===== config.mk =====
export PLATFORM = ihp-sg13g2
export DESIGN_NAME = led_tx_serializer
export DESIGN_NICKNAME = d
export VERILOG_FILES = /design/src/rtl/led_tx_serializer.sv
export SDC_FILE = /design/constraint.sdc
export NUM_CORES = 1
export LEC_CHECK = 0
export BUFFER_PORTS_ARGS = -buffer_cell sg13g2_buf_2
export CORE_MARGIN = 24
export CORE_UTILIZATION = 39
export CTS_CLUSTER_DIAMETER = 120
export DETAILED_ROUTE_END_ITERATION = 7
export PLACE_DENSITY = 0.6
export SETUP_SLACK_MARGIN = 0.4
export SYNTH_ARGS = -nofsm -noshare
export SYNTH_HDL_FRONTEND = slang
export SYNTH_SLANG_ARGS = --single-unit

===== constraint.sdc =====
create_clock -name clk -period 3.3 [get_ports clk]
set_input_delay 0.495 -clock clk [delete_from_list [all_inputs] [get_ports clk]]
set_output_delay 0.495 -clock clk [all_outputs]
set_load 0.01 [all_outputs]

===== src/rtl/led_tx_serializer.sv =====
// Serialises 12-bit RGB FIFO words into GRB LED bit-pulses, then holds a latch-low gap.
// Latency: first high pulse 3 cycles after send_start; done 3 + bit-time + TRST cycles after it.
// Backpressure: reads at most PIXEL_NUM words; an empty FIFO when a pixel is due ends the frame with underrun.
module led_tx_serializer #(
  parameter int PIXEL_NUM = 35,
  parameter int T0H       = 20,
  parameter int T0L       = 43,
  parameter int T1H       = 40,
  parameter int T1L       = 23,
  parameter int TRST      = 3000
) (
  input  logic        clk,
  input  logic        rstn,
  input  logic        send_start,
  input  logic        fifo_empty,
  input  logic [11:0] fifo_rdata,
  output logic        fifo_rd,
  output logic        led_dout,
  output logic        busy,
  output logic        done,
  output logic        underrun
);

  function automatic int imax(input int a, input int b);
    return (a > b) ? a : b;
  endfunction

  localparam int TMAX = imax(imax(imax(T0H, T0L), imax(T1H, T1L)), TRST);
  localparam int TW   = $clog2(TMAX + 1);
  localparam int PW   = $clog2(PIXEL_NUM + 1);

  // Terminal counts: a phase lasting N cycles ends when the timer reads N-1.
  localparam logic [TW-1:0] T0H_END  = TW'(T0H - 1);
  localparam logic [TW-1:0] T0L_END  = TW'(T0L - 1);
  localparam logic [TW-1:0] T1H_END  = TW'(T1H - 1);
  localparam logic [TW-1:0] T1L_END  = TW'(T1L - 1);
  localparam logic [TW-1:0] TRST_END = TW'(TRST - 1);
  localparam logic [PW-1:0] PIX_LAST = PW'(PIXEL_NUM);

  typedef enum logic [2:0] {IDLE, FETCH, LOAD, BIT_HIGH, BIT_LOW, LATCH, DONE} state_t;

  state_t        state, state_nxt;
  logic [TW-1:0] tmr;
  logic [PW-1:0] pix_cnt;      // words read from the FIFO this frame
  logic [4:0]    bit_idx;
  logic [23:0]   shreg;        // current pixel, MSB is the bit on the line
  logic [23:0]   shadow;       // prefetched next pixel
  logic          shadow_vld;
  logic          pf_pend;      // prefetch read issued last cycle, data on fifo_rdata now
  logic          tmr_end;
  logic          pf_rd;
  logic          more_pix;
  logic          next_rdy;

  // {R,G,B} nibbles -> GRB order with each nibble repeated to fill a byte.
  function automatic logic [23:0] grb_expand(input logic [11:0] rgb);
    logic [3:0] r, g, b;
    r = rgb[11:8];
    g = rgb[7:4];
    b = rgb[3:0];
    return {g, g, r, r, b, b};
  endfunction

  assign more_pix = (pix_cnt < PIX_LAST);
  assign next_rdy = shadow_vld | pf_pend;

  // State register
  always_ff @(posedge clk or negedge rstn) begin
    if (!rstn) state <= IDLE;
    else       state <= state_nxt;
  end

  // Next-state and Moore/strobe outputs; fifo_rd is gated by fifo_empty so it never reads an empty FIFO
  always_comb begin
    state_nxt = state;
    fifo_rd   = 1'b0;
    led_dout  = 1'b0;
    busy      = (state != IDLE);
    done      = 1'b0;
    tmr_end   = 1'b0;
    pf_rd     = 1'b0;
    case (state)
      IDLE: begin
        if (send_start) state_nxt = FETCH;
      end
      FETCH: begin
        if (fifo_empty) begin
          state_nxt = LATCH;
        end else begin
          fifo_rd   = 1'b1;
          state_nxt = LOAD;
        end
      end
      LOAD: begin
        state_nxt = BIT_HIGH;
      end
      BIT_HIGH: begin
        led_dout = 1'b1;
        tmr_end  = (tmr == (shreg[23] ? T1H_END : T0H_END));
        if (tmr_end) state_nxt = BIT_LOW;
      end
      BIT_LOW: begin
        tmr_end = (tmr == (shreg[23] ? T1L_END : T0L_END));
        pf_rd   = (bit_idx == 5'd0) && (tmr == '0) && more_pix && !fifo_empty;
        fifo_rd = pf_rd;
        if (tmr_end) state_nxt = ((bit_idx != 5'd0) || next_rdy) ? BIT_HIGH : LATCH;
      end
      LATCH: begin
        tmr_end = (tmr == TRST_END);
        if (tmr_end) state_nxt = DONE;
      end
      DONE: begin
        done      = 1'b1;
        state_nxt = IDLE;
      end
      default: state_nxt = IDLE;
    endcase
  end

  // Phase timer: counts inside timed phases and returns to zero at every phase boundary
  always_ff @(posedge clk or negedge rstn) begin
    if (!rstn) begin
      tmr <= '0;
    end else if (((state == BIT_HIGH) || (state == BIT_LOW) || (state == LATCH)) && !tmr_end) begin
      tmr <= tmr + TW'(1);
    end else begin
      tmr <= '0;
    end
  end

  // Pixel datapath: load, shift, prefetch into the shadow, and the sticky underrun flag
  always_ff @(posedge clk or negedge rstn) begin
    if (!rstn) begin
      pix_cnt    <= '0;
      bit_idx    <= '0;
      shreg      <= '0;
      shadow     <= '0;
      shadow_vld <= 1'b0;
      pf_pend    <= 1'b0;
      underrun   <= 1'b0;
    end else begin
      pf_pend <= pf_rd;
      if (pf_pend) begin
        shadow     <= grb_expand(fifo_rdata);
        shadow_vld <= 1'b1;
      end
      case (state)
        IDLE: begin
          if (send_start) begin
            underrun   <= 1'b0;
            pix_cnt    <= '0;
            shadow_vld <= 1'b0;
          end
        end
        FETCH: begin
          if (fifo_empty) underrun <= 1'b1;
        end
        LOAD: begin
          shreg   <= grb_expand(fifo_rdata);
          bit_idx <= 5'd23;
          pix_cnt <= pix_cnt + PW'(1);
        end
        BIT_LOW: begin
          if (pf_rd) pix_cnt <= pix_cnt + PW'(1);
          if (tmr_end) begin
            if (bit_idx != 5'd0) begin
              shreg   <= {shreg[22:0], 1'b0};
              bit_idx <= bit_idx - 5'd1;
            end else if (pf_pend) begin
              // Very short low time: word arrives on the last low cycle, bypass the shadow.
              shreg      <= grb_expand(fifo_rdata);
              bit_idx    <= 5'd23;
              shadow_vld <= 1'b0;
            end else if (shadow_vld) begin
              shreg      <= shadow;
              bit_idx    <= 5'd23;
              shadow_vld <= 1'b0;
            end else if (more_pix) begin
              underrun <= 1'b1;
            end
          end
        end
        default: ;
      endcase
    end
  end

endmodule


Word level (Yosys, flattened, before mapping)
Cells that the tools add are included.
{ "word_totals": {"regBits": 77, "latchBits": 0, "ramBits": 0, "mem_bits_ro": 0, "in_bits": 16, "out_inout_bits": 5, "elab_cells": 100, "n_memories": 0} }
{ "classes": {"n_addsub": 3, "mul": 0, "div": 0, "n_lt_le_gt_ge": 1, "n_eq_ne": 21, "shift": 0, "n_mux": 44, "bitwise_logic": 1, "reduce_logical": 21} }
{ "ops": {"columns": ["operator", "n"], "rows": [
  ["$mux W24", 4],
  ["$pmux W24 S2", 1],
  ["$eq A12 B6 Y1", 2],
  ["$mux W6", 4],
  ["$ne A2 B2 Y1 const B", 11],
  ["$mux W5", 4],
  ["$mux W3", 6],
  ["$pmux W3 S6", 1],
  ["$pmux W6 S3", 1],
  ["$mux W1", 17],
  ["$add A12 B1 Y12 const B", 1],
  ["$eq A12 B12 Y1 const B", 1],
  ["$logic_not A12 Y1", 1],
  ["$mux W12", 1],
  ["$pmux W5 S2", 1],
  ["$eq A3 B3 Y1 const B", 3],
  ["$reduce_bool A3 Y1", 3],
  ["$reduce_and A8 Y1", 1],
  ["$add A6 B1 Y6 const B", 1],
  ["$eq A3 B2 Y1 const B", 2],
  ["$lt A6 B6 Y1 const B", 1],
  ["$pmux W1 S3", 2],
  ["$reduce_and A3 Y1", 2],
  ["$logic_not A5 Y1", 1],
  ["12 further kinds", 19]
]} }

Depth between registers and ports, before layout
Gate-level depths: netlist of the first run.
{ "logic_depth": {"word_depth": 7, "ltp_mapped": 9, "depth_no_buf": 6} }

Worst setup path before layout of the first run
OpenSTA, ideal clock, no wires.
{ "synth_path": {"kind": "in2out", "from": "input fifo_empty", "to": "output fifo_rd", "arrival_ps": 1153, "required_ps": 2805, "setup_slack_ps": 1652, "path_stages": 5, "path_buffers": 0, "path_cell_list": "nor4_1 -> nand4_1 -> nor3_2 -> a22oi_1 -> nor2_1"} }
{ "synth_between": {"elab_chain_cells": 3, "elab_cells_between_ends": 4, "classes_between": "mux (2); reduce/logical (2)"} }
{ "synth_rtl": {"columns": ["element", "line_no", "rtl"], "rows": [
  ["start: declaration", "15", "input logic fifo_empty,"],
  ["$logic_not A1 Y1", "104", "pf_rd = (bit_idx == 5'd0) && (tmr == '0) && more_pix && !fifo_empty;"],
  ["$logic_and A1 B1 Y1", "104", null],
  ["$pmux W1 S2 *", "82", "case (state)"],
  ["end: declaration", "17", "output logic fifo_rd,"]
]} }
Every way passes the cells marked *; elsewhere a longest branch is shown, timed or not.

Final worst setup path of the first run
{ "layout_path": {"from": "register tmr[11]", "to": "output fifo_rd"} }
{ "layout_between": {"elab_chain_cells": 5} }
{ "layout_rtl": {"columns": ["element", "line_no", "rtl"], "rows": [
  ["start: declaration", "43", "logic [TW-1:0] tmr;"],
  ["start signal: assignment", "125", "tmr <= tmr + TW'(1);"],
  ["$logic_not A12 Y1", "104", null],
  ["$logic_and A1 B1 Y1 (3 in series)", "104", null],
  ["$pmux W1 S2", "82", null]
]} }
Every way passes these cells.

==> qor_table.md, run 1 <==
| Result | This run |
|:---|:---|
| Gate power share | 0.269 |
| Final routed wirelength across all metal layers | 10900 um |
| CTS Root Cell | buf_4 |
| RSZ-0062 raised after global routing | no |
| Internal cell power | 2.08 mW |
| Worst Reg2Reg Path Length in Cells | 10 |
| Clock transition at the registers of the reported paths | 30 ps |
| Fraction of the yosys area taken by sequential cells | 0.504 |
| Vias per inst | 6.37 |
| Total Negative Setup Slacks | 0 ps |
| H-tree depth | 4 |
| Worst setup slack before clock tree synthesis | 1270 ps |
| Number of antenna repair diodes | 0 |
| Global-route total usage across every layer | 0.0503 |
| Sequential share of power | 0.516 |
| Most common cell in the netlist | dfrbpq_1 |
| DRC viols | 0 |
| Placement Cell Area | 6600 sq um |
| Count of state elements after synthesis | 65 |
| Slew @ Worst Pin | 373 ps |
| Number of antenna-violating nets in the routed design | 0 |
| Chip Height | 175 um |
| Iter 0 DRT Violations | 177 |
| Crit path time final | 2080 ps |
| Average wire length per cell after detail routing | 23.4 um |
| First-pass GRT wire length | 17900 um |
| Post-layout util | 0.446 |
| Number of I/O port buffers | 20 |
| Initial antenna violation count | 0 |
| Clock insertion delay at the later pin of the skew report | 330 ps |
| Type of the tightest min-delay check | register to register |
| Number of max-fanout violations in the final report | 1 |
| Max-slew headroom | 0.851 |
| Max_cap viols | 0 |
| Area share of the largest cell type after synthesis | 0.504 |
| Category of the critical setup timing path | register to primary output |
| Setup crit start | tmr[11] |
| Commonest cells in the synthesized netlist | dfrbpq_1, nor2_1, nand2_1, o21ai_1, nand2b_1 |
| Total of hold buffers inserted after clock tree synthesis | 0 |
| Worst setup skew after layout | 4.74 ps |
| Outcome | complete, but fails checks |
| Critical Path Sink | fifo_rd |
| Switching fraction of total power | 0.275 |
| Nets in the synthesized netlist | 414 |
| Data required time of the worst path | 2800 ps |
| VDD IR-drop max | 4030 uV |
| Maximum buffer depth of the clock tree | 2 |
| Dominant synthesized flop cell | dfrbpq_1 |
| Setup ws final | 1220 ps |
| Cell accounting for the most synthesized area | dfrbpq_1 |
| Power per cell area | 405 nW/um^2 |
| Violations in the final reports | max-fanout violations |
| Total clock buffers created by CTS | 17 |
| Fraction of layout cells with a size suffix above 1 | 0.0860 |
| Number of buffers inserted to repair setup after CTS | 0 |
| Detailed placer's ending HPWL | 8100 um |
| Maximum number of pins on one net before global-route repair | 17 |
| Count of inserted tapcells | 0 |
| Core region area | 15900 sq um |
| Number of failing hold endpoints at the final stage | 0 |
| Clock network fraction of design power | 0.215 |
| Leakage power summed over all cells | 586 nW |
| Post-synthesis average cell area | 15.9 sq um |
| Syn Inst Count | 398 |
| Number of iterations in the first detailed-routing pass | 4 |
| Die area | 30700 sq um |
| Dominant cells by area after synthesis | dfrbpq_1, nor2_1, o21ai_1, nand2_1, a22oi_1 |
| Final period utilization | 0.630 |
| Final setup fails | 0 |
| Number of placement rows | 33 |
| Remaining global-route overflow | 0 |
| Clock tree from TritonCTS | done |
| Die width | 175 um |
| Final count of pins violating max slew | 0 |
| Number of nets in the final layout | 468 |
| I/O pins | 21 |
| Category of the worst setup path launch point | register |
| Start of the worst register-to-register path | state[2] |
| Final standard cell area without fillers | 7070 sq um |
| Power dissipated by switching net loads | 0.789 mW |
| Worst flop-to-flop path endpoint | shreg[14] |
| Area of the mapped netlist | 6320 sq um |
| Via count | 2963 |
| Count of unique library cells instantiated by Yosys | 29 |
| Number of warnings printed during yosys synthesis | 1 |
| Last weighted congestion value of the routability-driven placer | 0.493 |
| Worst Setup End Kind | primary output |
| Initial core utilization | 0.399 |
| Number of global-route vias before repair | 2917 |
| Post-cts repair resize count | 0 |
| Worst-path fanout max | 6 |
| Highest attainable clock frequency | 481 MHz |
| Arr. time, crit path | 1580 ps |
| Worst reg2reg setup slack | 1340 ps |
| Clock sink total | 65 |
| Synth-to-layout area growth | 11.8% |
| Total design power | 2.86 mW |
## how the worst min path moves through the flow
stage	start	endpoint	slack, ps	cells past startpoint
floorplan	shreg[0]	shreg[0]	260	2
global placement	shreg[19]	shreg[19]	270	2
detailed placement	shreg[2]	shreg[2]	270	2
CTS	shreg[2]	shreg[2]	280	2
global route	shreg[20]	shreg[20]	300	2
finish	shreg[1]	shreg[1]	280	2
## critical path: stages (launching register included)
cell and delay, ps:
dfrbpq_1 220, nor4_2 190, nand4_1 290, nor3_2 280, a22oi_1 100, nor2_1 80, buf_2 100
## cells by family after synthesis
group | synth area share
and+or+nand+nor | 0.266
muxes | 0.0373
xor gates and xnor gates | 0.0253
buffers and inverters | 0.0339
DFF | 0.504
AOI/OAI and AO/OA | 0.134
## metrics by stage
stage,std cells,hold WS [ps]
6_report,465,283
3_5_place_dp,433,275
2_1_floorplan,398,260
5_1_grt,465,299
3_3_place_gp,433,271
4_1_cts,465,284
## state kept, by name, indices dropped and copies added, names as in the netlist
name and count:
bit_idx 5, pf_pend 1, pix_cnt 6, shadow 12, shadow_vld 1, shreg 24
state 3, tmr 12, underrun 1
## power by group through the flow
stage	clock network, mW	logic (mW)	registers [mW]
floorplan	0	0.584	1.47
global placement	0	0.756	1.49
detailed placement	0	0.766	1.49
CTS	0.627	0.775	1.48
global route	0.666	0.879	1.50
finish	0.615	0.770	1.48
## final cells by class
| class | count | area, sq um |
|---|---|---|
| multi-input combinational | 304 | 2920 |
| timing repair buffer | 57 | 450 |
| inverter | 7 | 38.1 |
| clock buffer | 17 | 392 |
| fill | 958 | 8800 |
| sequential | 65 | 3180 |
| clock inverter | 15 | 81.6 |
## cells in the final DEF (no fill, tap or decap), drive strengths merged, types with 2 or more instances in the layout
cell type	instances
or2	4
mux2	13
nand2	45
nor2	54
a21oi	11
nand4	11
or3	5
and2	12
buf	74
xor2	7
nor3	8
o21ai	43
inv	22
nand2b	28
nand3	13
or4	2
dfrbpq	65
a22oi	26
nor4	5
a21o	6
nor2b	4
xnor2	4
## metal layers
metal	vias to the layer above	share of wire	track usage	routed length, um
Metal4	4	0.024	0	261
Metal2	1340	0.53	0.125	5770
Metal3	59	0.44	0.0809	4800
Metal1	1560	-	-	-
Metal5	-	0.0037	0	40
Note: power is estimated with default switching activity, not from simulation.
==> inputs of run 2 (changes only) <==
==> constraint.sdc (replaced) <==
create_clock -name clk -period 2 [get_ports clk]
set_input_delay 0.3 -clock clk [delete_from_list [all_inputs] [get_ports clk]]
set_output_delay 0.3 -clock clk [all_outputs]
set_load 0.01 [all_outputs]
==> qor_table.md, run 2 (synthesized netlist as in run 1, its figures left out) <==
| Result | This run | vs previous |
|:---|:---|:---|
| Outcome | complete, but fails checks |  |
| Violations in the final reports | max-fanout violations |  |
| Number of antenna repair diodes | 0 | unchanged |
| Final period utilization | 0.804 |  |
| Data required time of the worst path | 1700 ps | -1100 ps |
| Type of the tightest min-delay check | primary input to register |  |
| Synth-to-layout area growth | 16.4% |  |
| Final routed wirelength across all metal layers | 11600 um | +6.6% |
| Worst setup skew after layout | 2.49 ps | -2.25 ps |
| Chip Height | 175 um | unchanged |
| Count of inserted tapcells | 0 | unchanged |
| Vias per inst | 6.23 | -2.2% |
| Core region area | 15900 sq um | unchanged |
| Number of iterations in the first detailed-routing pass | 4 | unchanged |
| Slowest cell on crit path | dfrbpq_2 |  |
| Category of the critical setup timing path | register to primary output |  |
| VDD IR-drop max | 7950 uV | +98% |
| Worst flop-to-flop path endpoint | pix_cnt[1] |  |
| Crit path time final | 1610 ps |  |
| Leakage power summed over all cells | 569 nW | -2.9% |
| Commonest cells after routing, fill and taps aside | dfrbpq_1, nor2_1, buf_1, nand2_1, o21ai_1 |  |
| CP most frequent cell | buf_2 |  |
| Max-slew headroom | 0.847 | -0.00449 |
| Clock transition at the registers of the reported paths | 30 ps | about the same |
| RSZ-0062 raised after global routing | yes |  |
| Iter 0 DRT Violations | 203 | +15% |
| Number of placement rows | 33 | unchanged |
| Initial core utilization | 0.399 | unchanged |
| Die area | 30700 sq um | unchanged |
| Highest attainable clock frequency | 622 MHz |  |
| Maximum buffer depth of the clock tree | 2 | unchanged |
| Fraction of layout cells with a size suffix above 1 | 0.130 | +0.0441 |
| Last weighted congestion value of the routability-driven placer | 0.491 | -0.55% |
| Start of the worst register-to-register path | tmr[8] |  |
| Worst setup slack before clock tree synthesis | 414 ps | -859 ps |
| Max_cap viols | 0 | unchanged |
| Number of antenna-violating nets in the routed design | 0 | unchanged |
| Largest Register | shreg |  |
| HP Start | fifo_rdata[0] |  |
| Die width | 175 um | unchanged |
| Via count | 3067 | +3.5% |
| Maximum number of pins on one net before global-route repair | 17 | unchanged |
| Power per cell area | 653 nW/um^2 | +61% |
| Detailed placer's ending HPWL | 8120 um | +0.24% |
| Clock insertion delay at the later pin of the skew report | 330 ps | about the same |
| Number of non-filler instances in the completed layout | 492 | +5.8% |
| Total clock buffers created by CTS | 17 | unchanged |
| Worst Reg2Reg Path Length in Cells | 13 | +3 |
| Most common library cell in the layout ignoring fill and taps | dfrbpq_1 |  |
| Number of failing hold endpoints at the final stage | 0 | unchanged |
| Category of the worst setup path launch point | register |  |
| Setup ws final | 392 ps | -829 ps |
| Total Negative Setup Slacks | 0 ps | unchanged |
| End of the worst hold path | shadow[4] |  |
| Number of global-route vias before repair | 3028 | +3.8% |
| H-tree depth | 4 | unchanged |
| Final count of pins violating max slew | 0 | unchanged |
| Worst hold path depth | 3 | +1 |
| Number of max-fanout violations in the final report | 1 | unchanged |
| Remaining global-route overflow | 0 | unchanged |
| Clock tree from TritonCTS | done |  |
| Number of I/O port buffers | 20 | unchanged |
| Worst-path fanout max | 3 | -3 |
| First-pass GRT wire length | 18700 um | +4.5% |
| Clock sink total | 65 | unchanged |
| Worst reg2reg setup slack | 450 ps | -890 ps |
| Total design power | 4.81 mW | +68% |
| Number of nets in the final layout | 495 | +5.8% |
| Ordered cell list for the critical path | nor4_2, nand4_1, buf_2, nor3_2, a22oi_1, nor2_1, buf_2 |  |
| I/O pins | 21 | unchanged |
| Number of placed cells counting well taps | 436 | +0.69% |
| Worst Setup End Kind | primary output |  |
| Initial antenna violation count | 0 | unchanged |
| Average wire length per cell after detail routing | 23.5 um | +0.71% |
| Maximum single-stage delay on the critical path | 190 ps | -100 ps |
| Arr. time, crit path | 1310 ps | -270 ps |
| Global-route total usage across every layer | 0.0528 | +0.00246 |
| Final setup fails | 0 | unchanged |
| DRC viols | 0 | unchanged |
| CTS Root Cell | buf_4 |  |
| Registers with the most flip-flops | shreg (24), shadow (12), tmr (12) |  |
| Max FFs per register | 24 | unchanged |
| Slew @ Worst Pin | 385 ps | +11.3 ps |
[run 2: layout make-up]
| type | instances | area, sq um |
|---|---|---|
| sequential | 65 | 3200 |
| clock buffer | 17 | 392 |
| inverter | 7 | 38.1 |
| timing repair buffer | 84 | 693 |
| multi-input combinational | 304 | 2960 |
| fill | 959 | 8510 |
| clock inverter | 15 | 81.6 |
[run 2: what timing repair did]
action / in CTS / in global routing
hold buffers: 0 / 0
endpoints found under the setup margin: 1 / 36
resized for setup: 9 / 11
setup buffers: 16 / 8
pin swaps: 6 / 10
[run 2: per-layer routing]
layer   GRT usage  wire, um
Metal2      0.134      6230
Metal3     0.0831      5030
Metal4          0       328
Metal5          0         0
[run 2: how the worst max path moves through the flow]
stage,from,slack [ps],depth (start not counted),end
after floorplan,bit_idx[0],740,7,pix_cnt[3]
after global placement,fifo_empty,460,7,fifo_rd
after detailed placement,fifo_empty,410,7,fifo_rd
after CTS,tmr[7],390,7,fifo_rd
after global routing,tmr[8],270,7,fifo_rd
final,tmr[8],390,7,fifo_rd
[run 2: critical path: cells and delay by family, from the launching register on]
| family | cells | cell delay [ps] |
|---|---|---|
| buffers and inverters | 2 | 210 |
| and+or+nand+nor | 4 | 490 |
| DFF | 1 | 190 |
| AOI/OAI and AO/OA | 1 | 80 |
[run 2: where the power goes]
part	switching, mW	internal [mW]	total [mW]
combinational	0.782	0.545	1.33
clock	0.392	0.624	1.02
sequential	0.160	2.30	2.46
total	1.33	3.47	4.81
[run 2: metrics by stage]
step	cell area, sq um	hold WS, ps	utilization
2_1_floorplan	6320	260	-
3_3_place_gp	6620	273	0.417
3_5_place_dp	6620	275	0.417
4_1_cts	7250	152	0.457
5_1_grt	7360	147	0.464
6_report	7360	152	0.464
==> inputs of run 3 (changes only) <==
--- a/config.mk
+++ b/config.mk
@@ -10,7 +10,7 @@
 export CORE_UTILIZATION = 39
 export CTS_CLUSTER_DIAMETER = 120
 export DETAILED_ROUTE_END_ITERATION = 7
-export PLACE_DENSITY = 0.6
+export PLACE_DENSITY = 0.63
 export SETUP_SLACK_MARGIN = 0.4
 export SYNTH_ARGS = -nofsm -noshare
 export SYNTH_HDL_FRONTEND = slang
==> constraint.sdc (replaced) <==
create_clock -name clk -period 1.4 [get_ports clk]
set_input_delay 0.21 -clock clk [delete_from_list [all_inputs] [get_ports clk]]
set_output_delay 0.21 -clock clk [all_outputs]
set_load 0.01 [all_outputs]
==> qor_table.md, run 3 (synthesized netlist as in run 1, its figures left out) <==
| Result | This run | vs previous |
|:---|:---|:---|
| Outcome | complete, but fails checks |  |
| Violations in the final reports | max-fanout violations, negative setup slack |  |
| Clock transition at the registers of the reported paths | 40 ps | about the same |
| Maximum buffer depth of the clock tree | 2 | unchanged |
| Last weighted congestion value of the routability-driven placer | 0.476 | -2.9% |
| Global-route total usage across every layer | 0.0581 | +0.00530 |
| Power per cell area | 987 nW/um^2 | +51% |
| Crit path time final | 1470 ps |  |
| Category of the worst setup path launch point | register |  |
| Number of antenna repair diodes | 0 | unchanged |
| Internal cell power | 5.93 mW | +71% |
| Number of nets in the final layout | 539 | +8.9% |
| CTS Root Cell | buf_4 |  |
| Worst setup skew after layout | 7.43 ps | +4.94 ps |
| Fraction of layout cells with a size suffix above 1 | 0.243 | +0.112 |
| Leakage power summed over all cells | 524 nW | -7.8% |
| Fillers | 927 | -3.3% |
| Die area | 30700 sq um | unchanged |
| Final period utilization | 1.05 |  |
| Final setup fails | 17 | +17 |
| Total clock buffers created by CTS | 17 | unchanged |
| Max FFs per register | 24 | unchanged |
| Slew @ Worst Pin | 243 ps | -142 ps |
| Type of the tightest min-delay check | primary input to register |  |
| Clock sink total | 65 | unchanged |
| Initial core utilization | 0.399 | unchanged |
| VDD IR-drop max | 8660 uV | +8.8% |
| Via count | 3283 | +7.0% |
| Arr. time, crit path | 1260 ps | -50 ps |
| CP most frequent cell | buf_2 |  |
| Number of max-fanout violations in the final report | 1 | unchanged |
| Number of I/O port buffers | 20 | unchanged |
| Detailed placer's ending HPWL | 8320 um | +2.4% |
| Chip Height | 175 um | unchanged |
| Worst Setup End Kind | primary output |  |
| Number of iterations in the first detailed-routing pass | 6 | +2 |
| I/O pins | 21 | unchanged |
| Ordered cell list for the critical path | nor4_2, nand4_1, buf_2, nor3_2, a22oi_1, nor2_2, buf_2 |  |
| Category of the critical setup timing path | register to primary output |  |
| Number of global-route vias before repair | 3274 | +8.1% |
| RSZ-0062 raised after global routing | yes |  |
| Number of failing hold endpoints at the final stage | 0 | unchanged |
| Clock network fraction of design power | 0.178 | -0.033 |
| Highest attainable clock frequency | 680 MHz |  |
| Most common library cell in the layout ignoring fill and taps | buf_1 |  |
| Critical path's top delay family | simple AND/OR/NAND/NOR gates |  |
| Vias per inst | 6.13 | -1.7% |
| Setup ws final | -70.0 ps | -462 ps |
| Sequential share of power | 0.433 | -0.079 |
| Remaining global-route overflow | 0 | unchanged |
| Post-layout util | 0.523 | +0.0591 |
| Final routed wirelength across all metal layers | 12600 um | +9.1% |
| Worst-path fanout max | 6 | +3 |
| Registers with the most flip-flops | shreg (24), shadow (12), tmr (12) |  |
| Number of non-filler instances in the completed layout | 536 | +8.9% |
| Max-slew headroom | 0.903 | +0.0565 |
| Switching fraction of total power | 0.277 | -0.000848 |
| Gate power share | 0.389 | +0.113 |
| First-pass GRT wire length | 20300 um | +8.7% |
| Clock tree from TritonCTS | done |  |
| H-tree depth | 4 | unchanged |
| Count of inserted tapcells | 0 | unchanged |
| Data required time of the worst path | 1190 ps | -510 ps |
| Final count of pins violating max slew | 0 | unchanged |
| Maximum number of pins on one net before global-route repair | 17 | unchanged |
| Total Negative Setup Slacks | -502 ps | -502 ps |
| Core region area | 15900 sq um | unchanged |
| Clock insertion delay at the later pin of the skew report | 340 ps | about the same |
| Number of placement rows | 33 | unchanged |
| Synth-to-layout area growth | 31.2% |  |
| DRC viols | 0 | unchanged |
| Number of placed cells counting well taps | 455 | +4.4% |
| Number of antenna-violating nets in the routed design | 0 | unchanged |
| Total of hold buffers inserted after clock tree synthesis | 0 | unchanged |
| Power dissipated by switching net loads | 2.27 mW | +70% |
| Commonest cells after routing, fill and taps aside | buf_1, dfrbpq_1, o21ai_1, buf_2, nor2_1 |  |
| Number of buffers and inverters on the critical path | 2 | unchanged |
| Initial antenna violation count | 0 | unchanged |
| Slowest cell on crit path | dfrbpq_2 |  |
| Maximum single-stage delay on the critical path | 210 ps | +20 ps |
| Die width | 175 um | unchanged |
| Largest Register | shreg |  |
| Iter 0 DRT Violations | 183 | -9.9% |
| Average wire length per cell after detail routing | 23.6 um | +0.16% |
| Max_cap viols | 0 | unchanged |
## run 3: power groups by stage
stage | Clock [mW] | Sequential [mW] | Combinational, mW
3_3_place_gp | 0 | 3.53 | 2.07
6_report | 1.46 | 3.55 | 3.19
3_5_place_dp | 0 | 3.54 | 2.11
2_1_floorplan | 0 | 3.46 | 1.55
5_1_grt | 1.59 | 3.59 | 3.49
4_1_cts | 1.49 | 3.54 | 3.00
## run 3: final timing paths
path / from / endpoint / slack (ps) / cells after the start
worst max-delay path: tmr[4] / fifo_rd / -70 / 7
worst min-delay path: fifo_rdata[0] / shadow[4] / 50 / 3
worst min register to register: shreg[7] / shreg[7] / 280 / 2
worst max register to register: tmr[8] / tmr[1] / -40 / 11
max in group asynchronous: rstn / tmr[5] / 810 / 3
min in group asynchronous: rstn / shreg[23] / 240 / 2
## run 3: repair_timing
action,CTS,global route
gates resized for setup,64,17
setup buffers,41,8
setup endpoints to repair,57,57
pin swaps,27,17
## run 3: layout make-up
class	instances	area [sq um]	share of cell area
flip-flops and latches	65	3200	0.386
inverters	7	38.1	0.00459
clock buffers	17	392	0.0472
multi-input cells	304	3090	0.372
clock inverters	15	81.6	0.00984
repair buffers	128	1490	0.180
## run 3: tightest hold or removal path, delay by kind of cell
kind | cells | cell delay (ps)
and+or+nand+nor | 1 | 40
AOI/OAI and AO/OA | 1 | 40
buffers and inverters | 1 | 60
## run 3: layer usage
metal   wire length [um]  track usage  vias to the layer above  part of all wire
Metal1                 -            -                     1704                 -
Metal2              6830        0.148                     1487              0.54
Metal3              5310       0.0901                       92              0.42
Metal4               505     0.000876                        0             0.040
Metal5                 0            0                        -                 0
## run 3: stage by stage
stage / hold WS [ps] / area, sq um / setup WS (ps) / power [mW]
2_1_floorplan: 260 / 6480 / 141 / 5.01
3_3_place_gp: 274 / 6910 / -53.8 / 5.60
3_5_place_dp: 275 / 6920 / -72.1 / 5.65
4_1_cts: 34.3 / 8160 / -72.6 / 8.02
5_1_grt: 24.3 / 8300 / -195 / 8.66
6_report: 46.1 / 8300 / -70.0 / 8.19
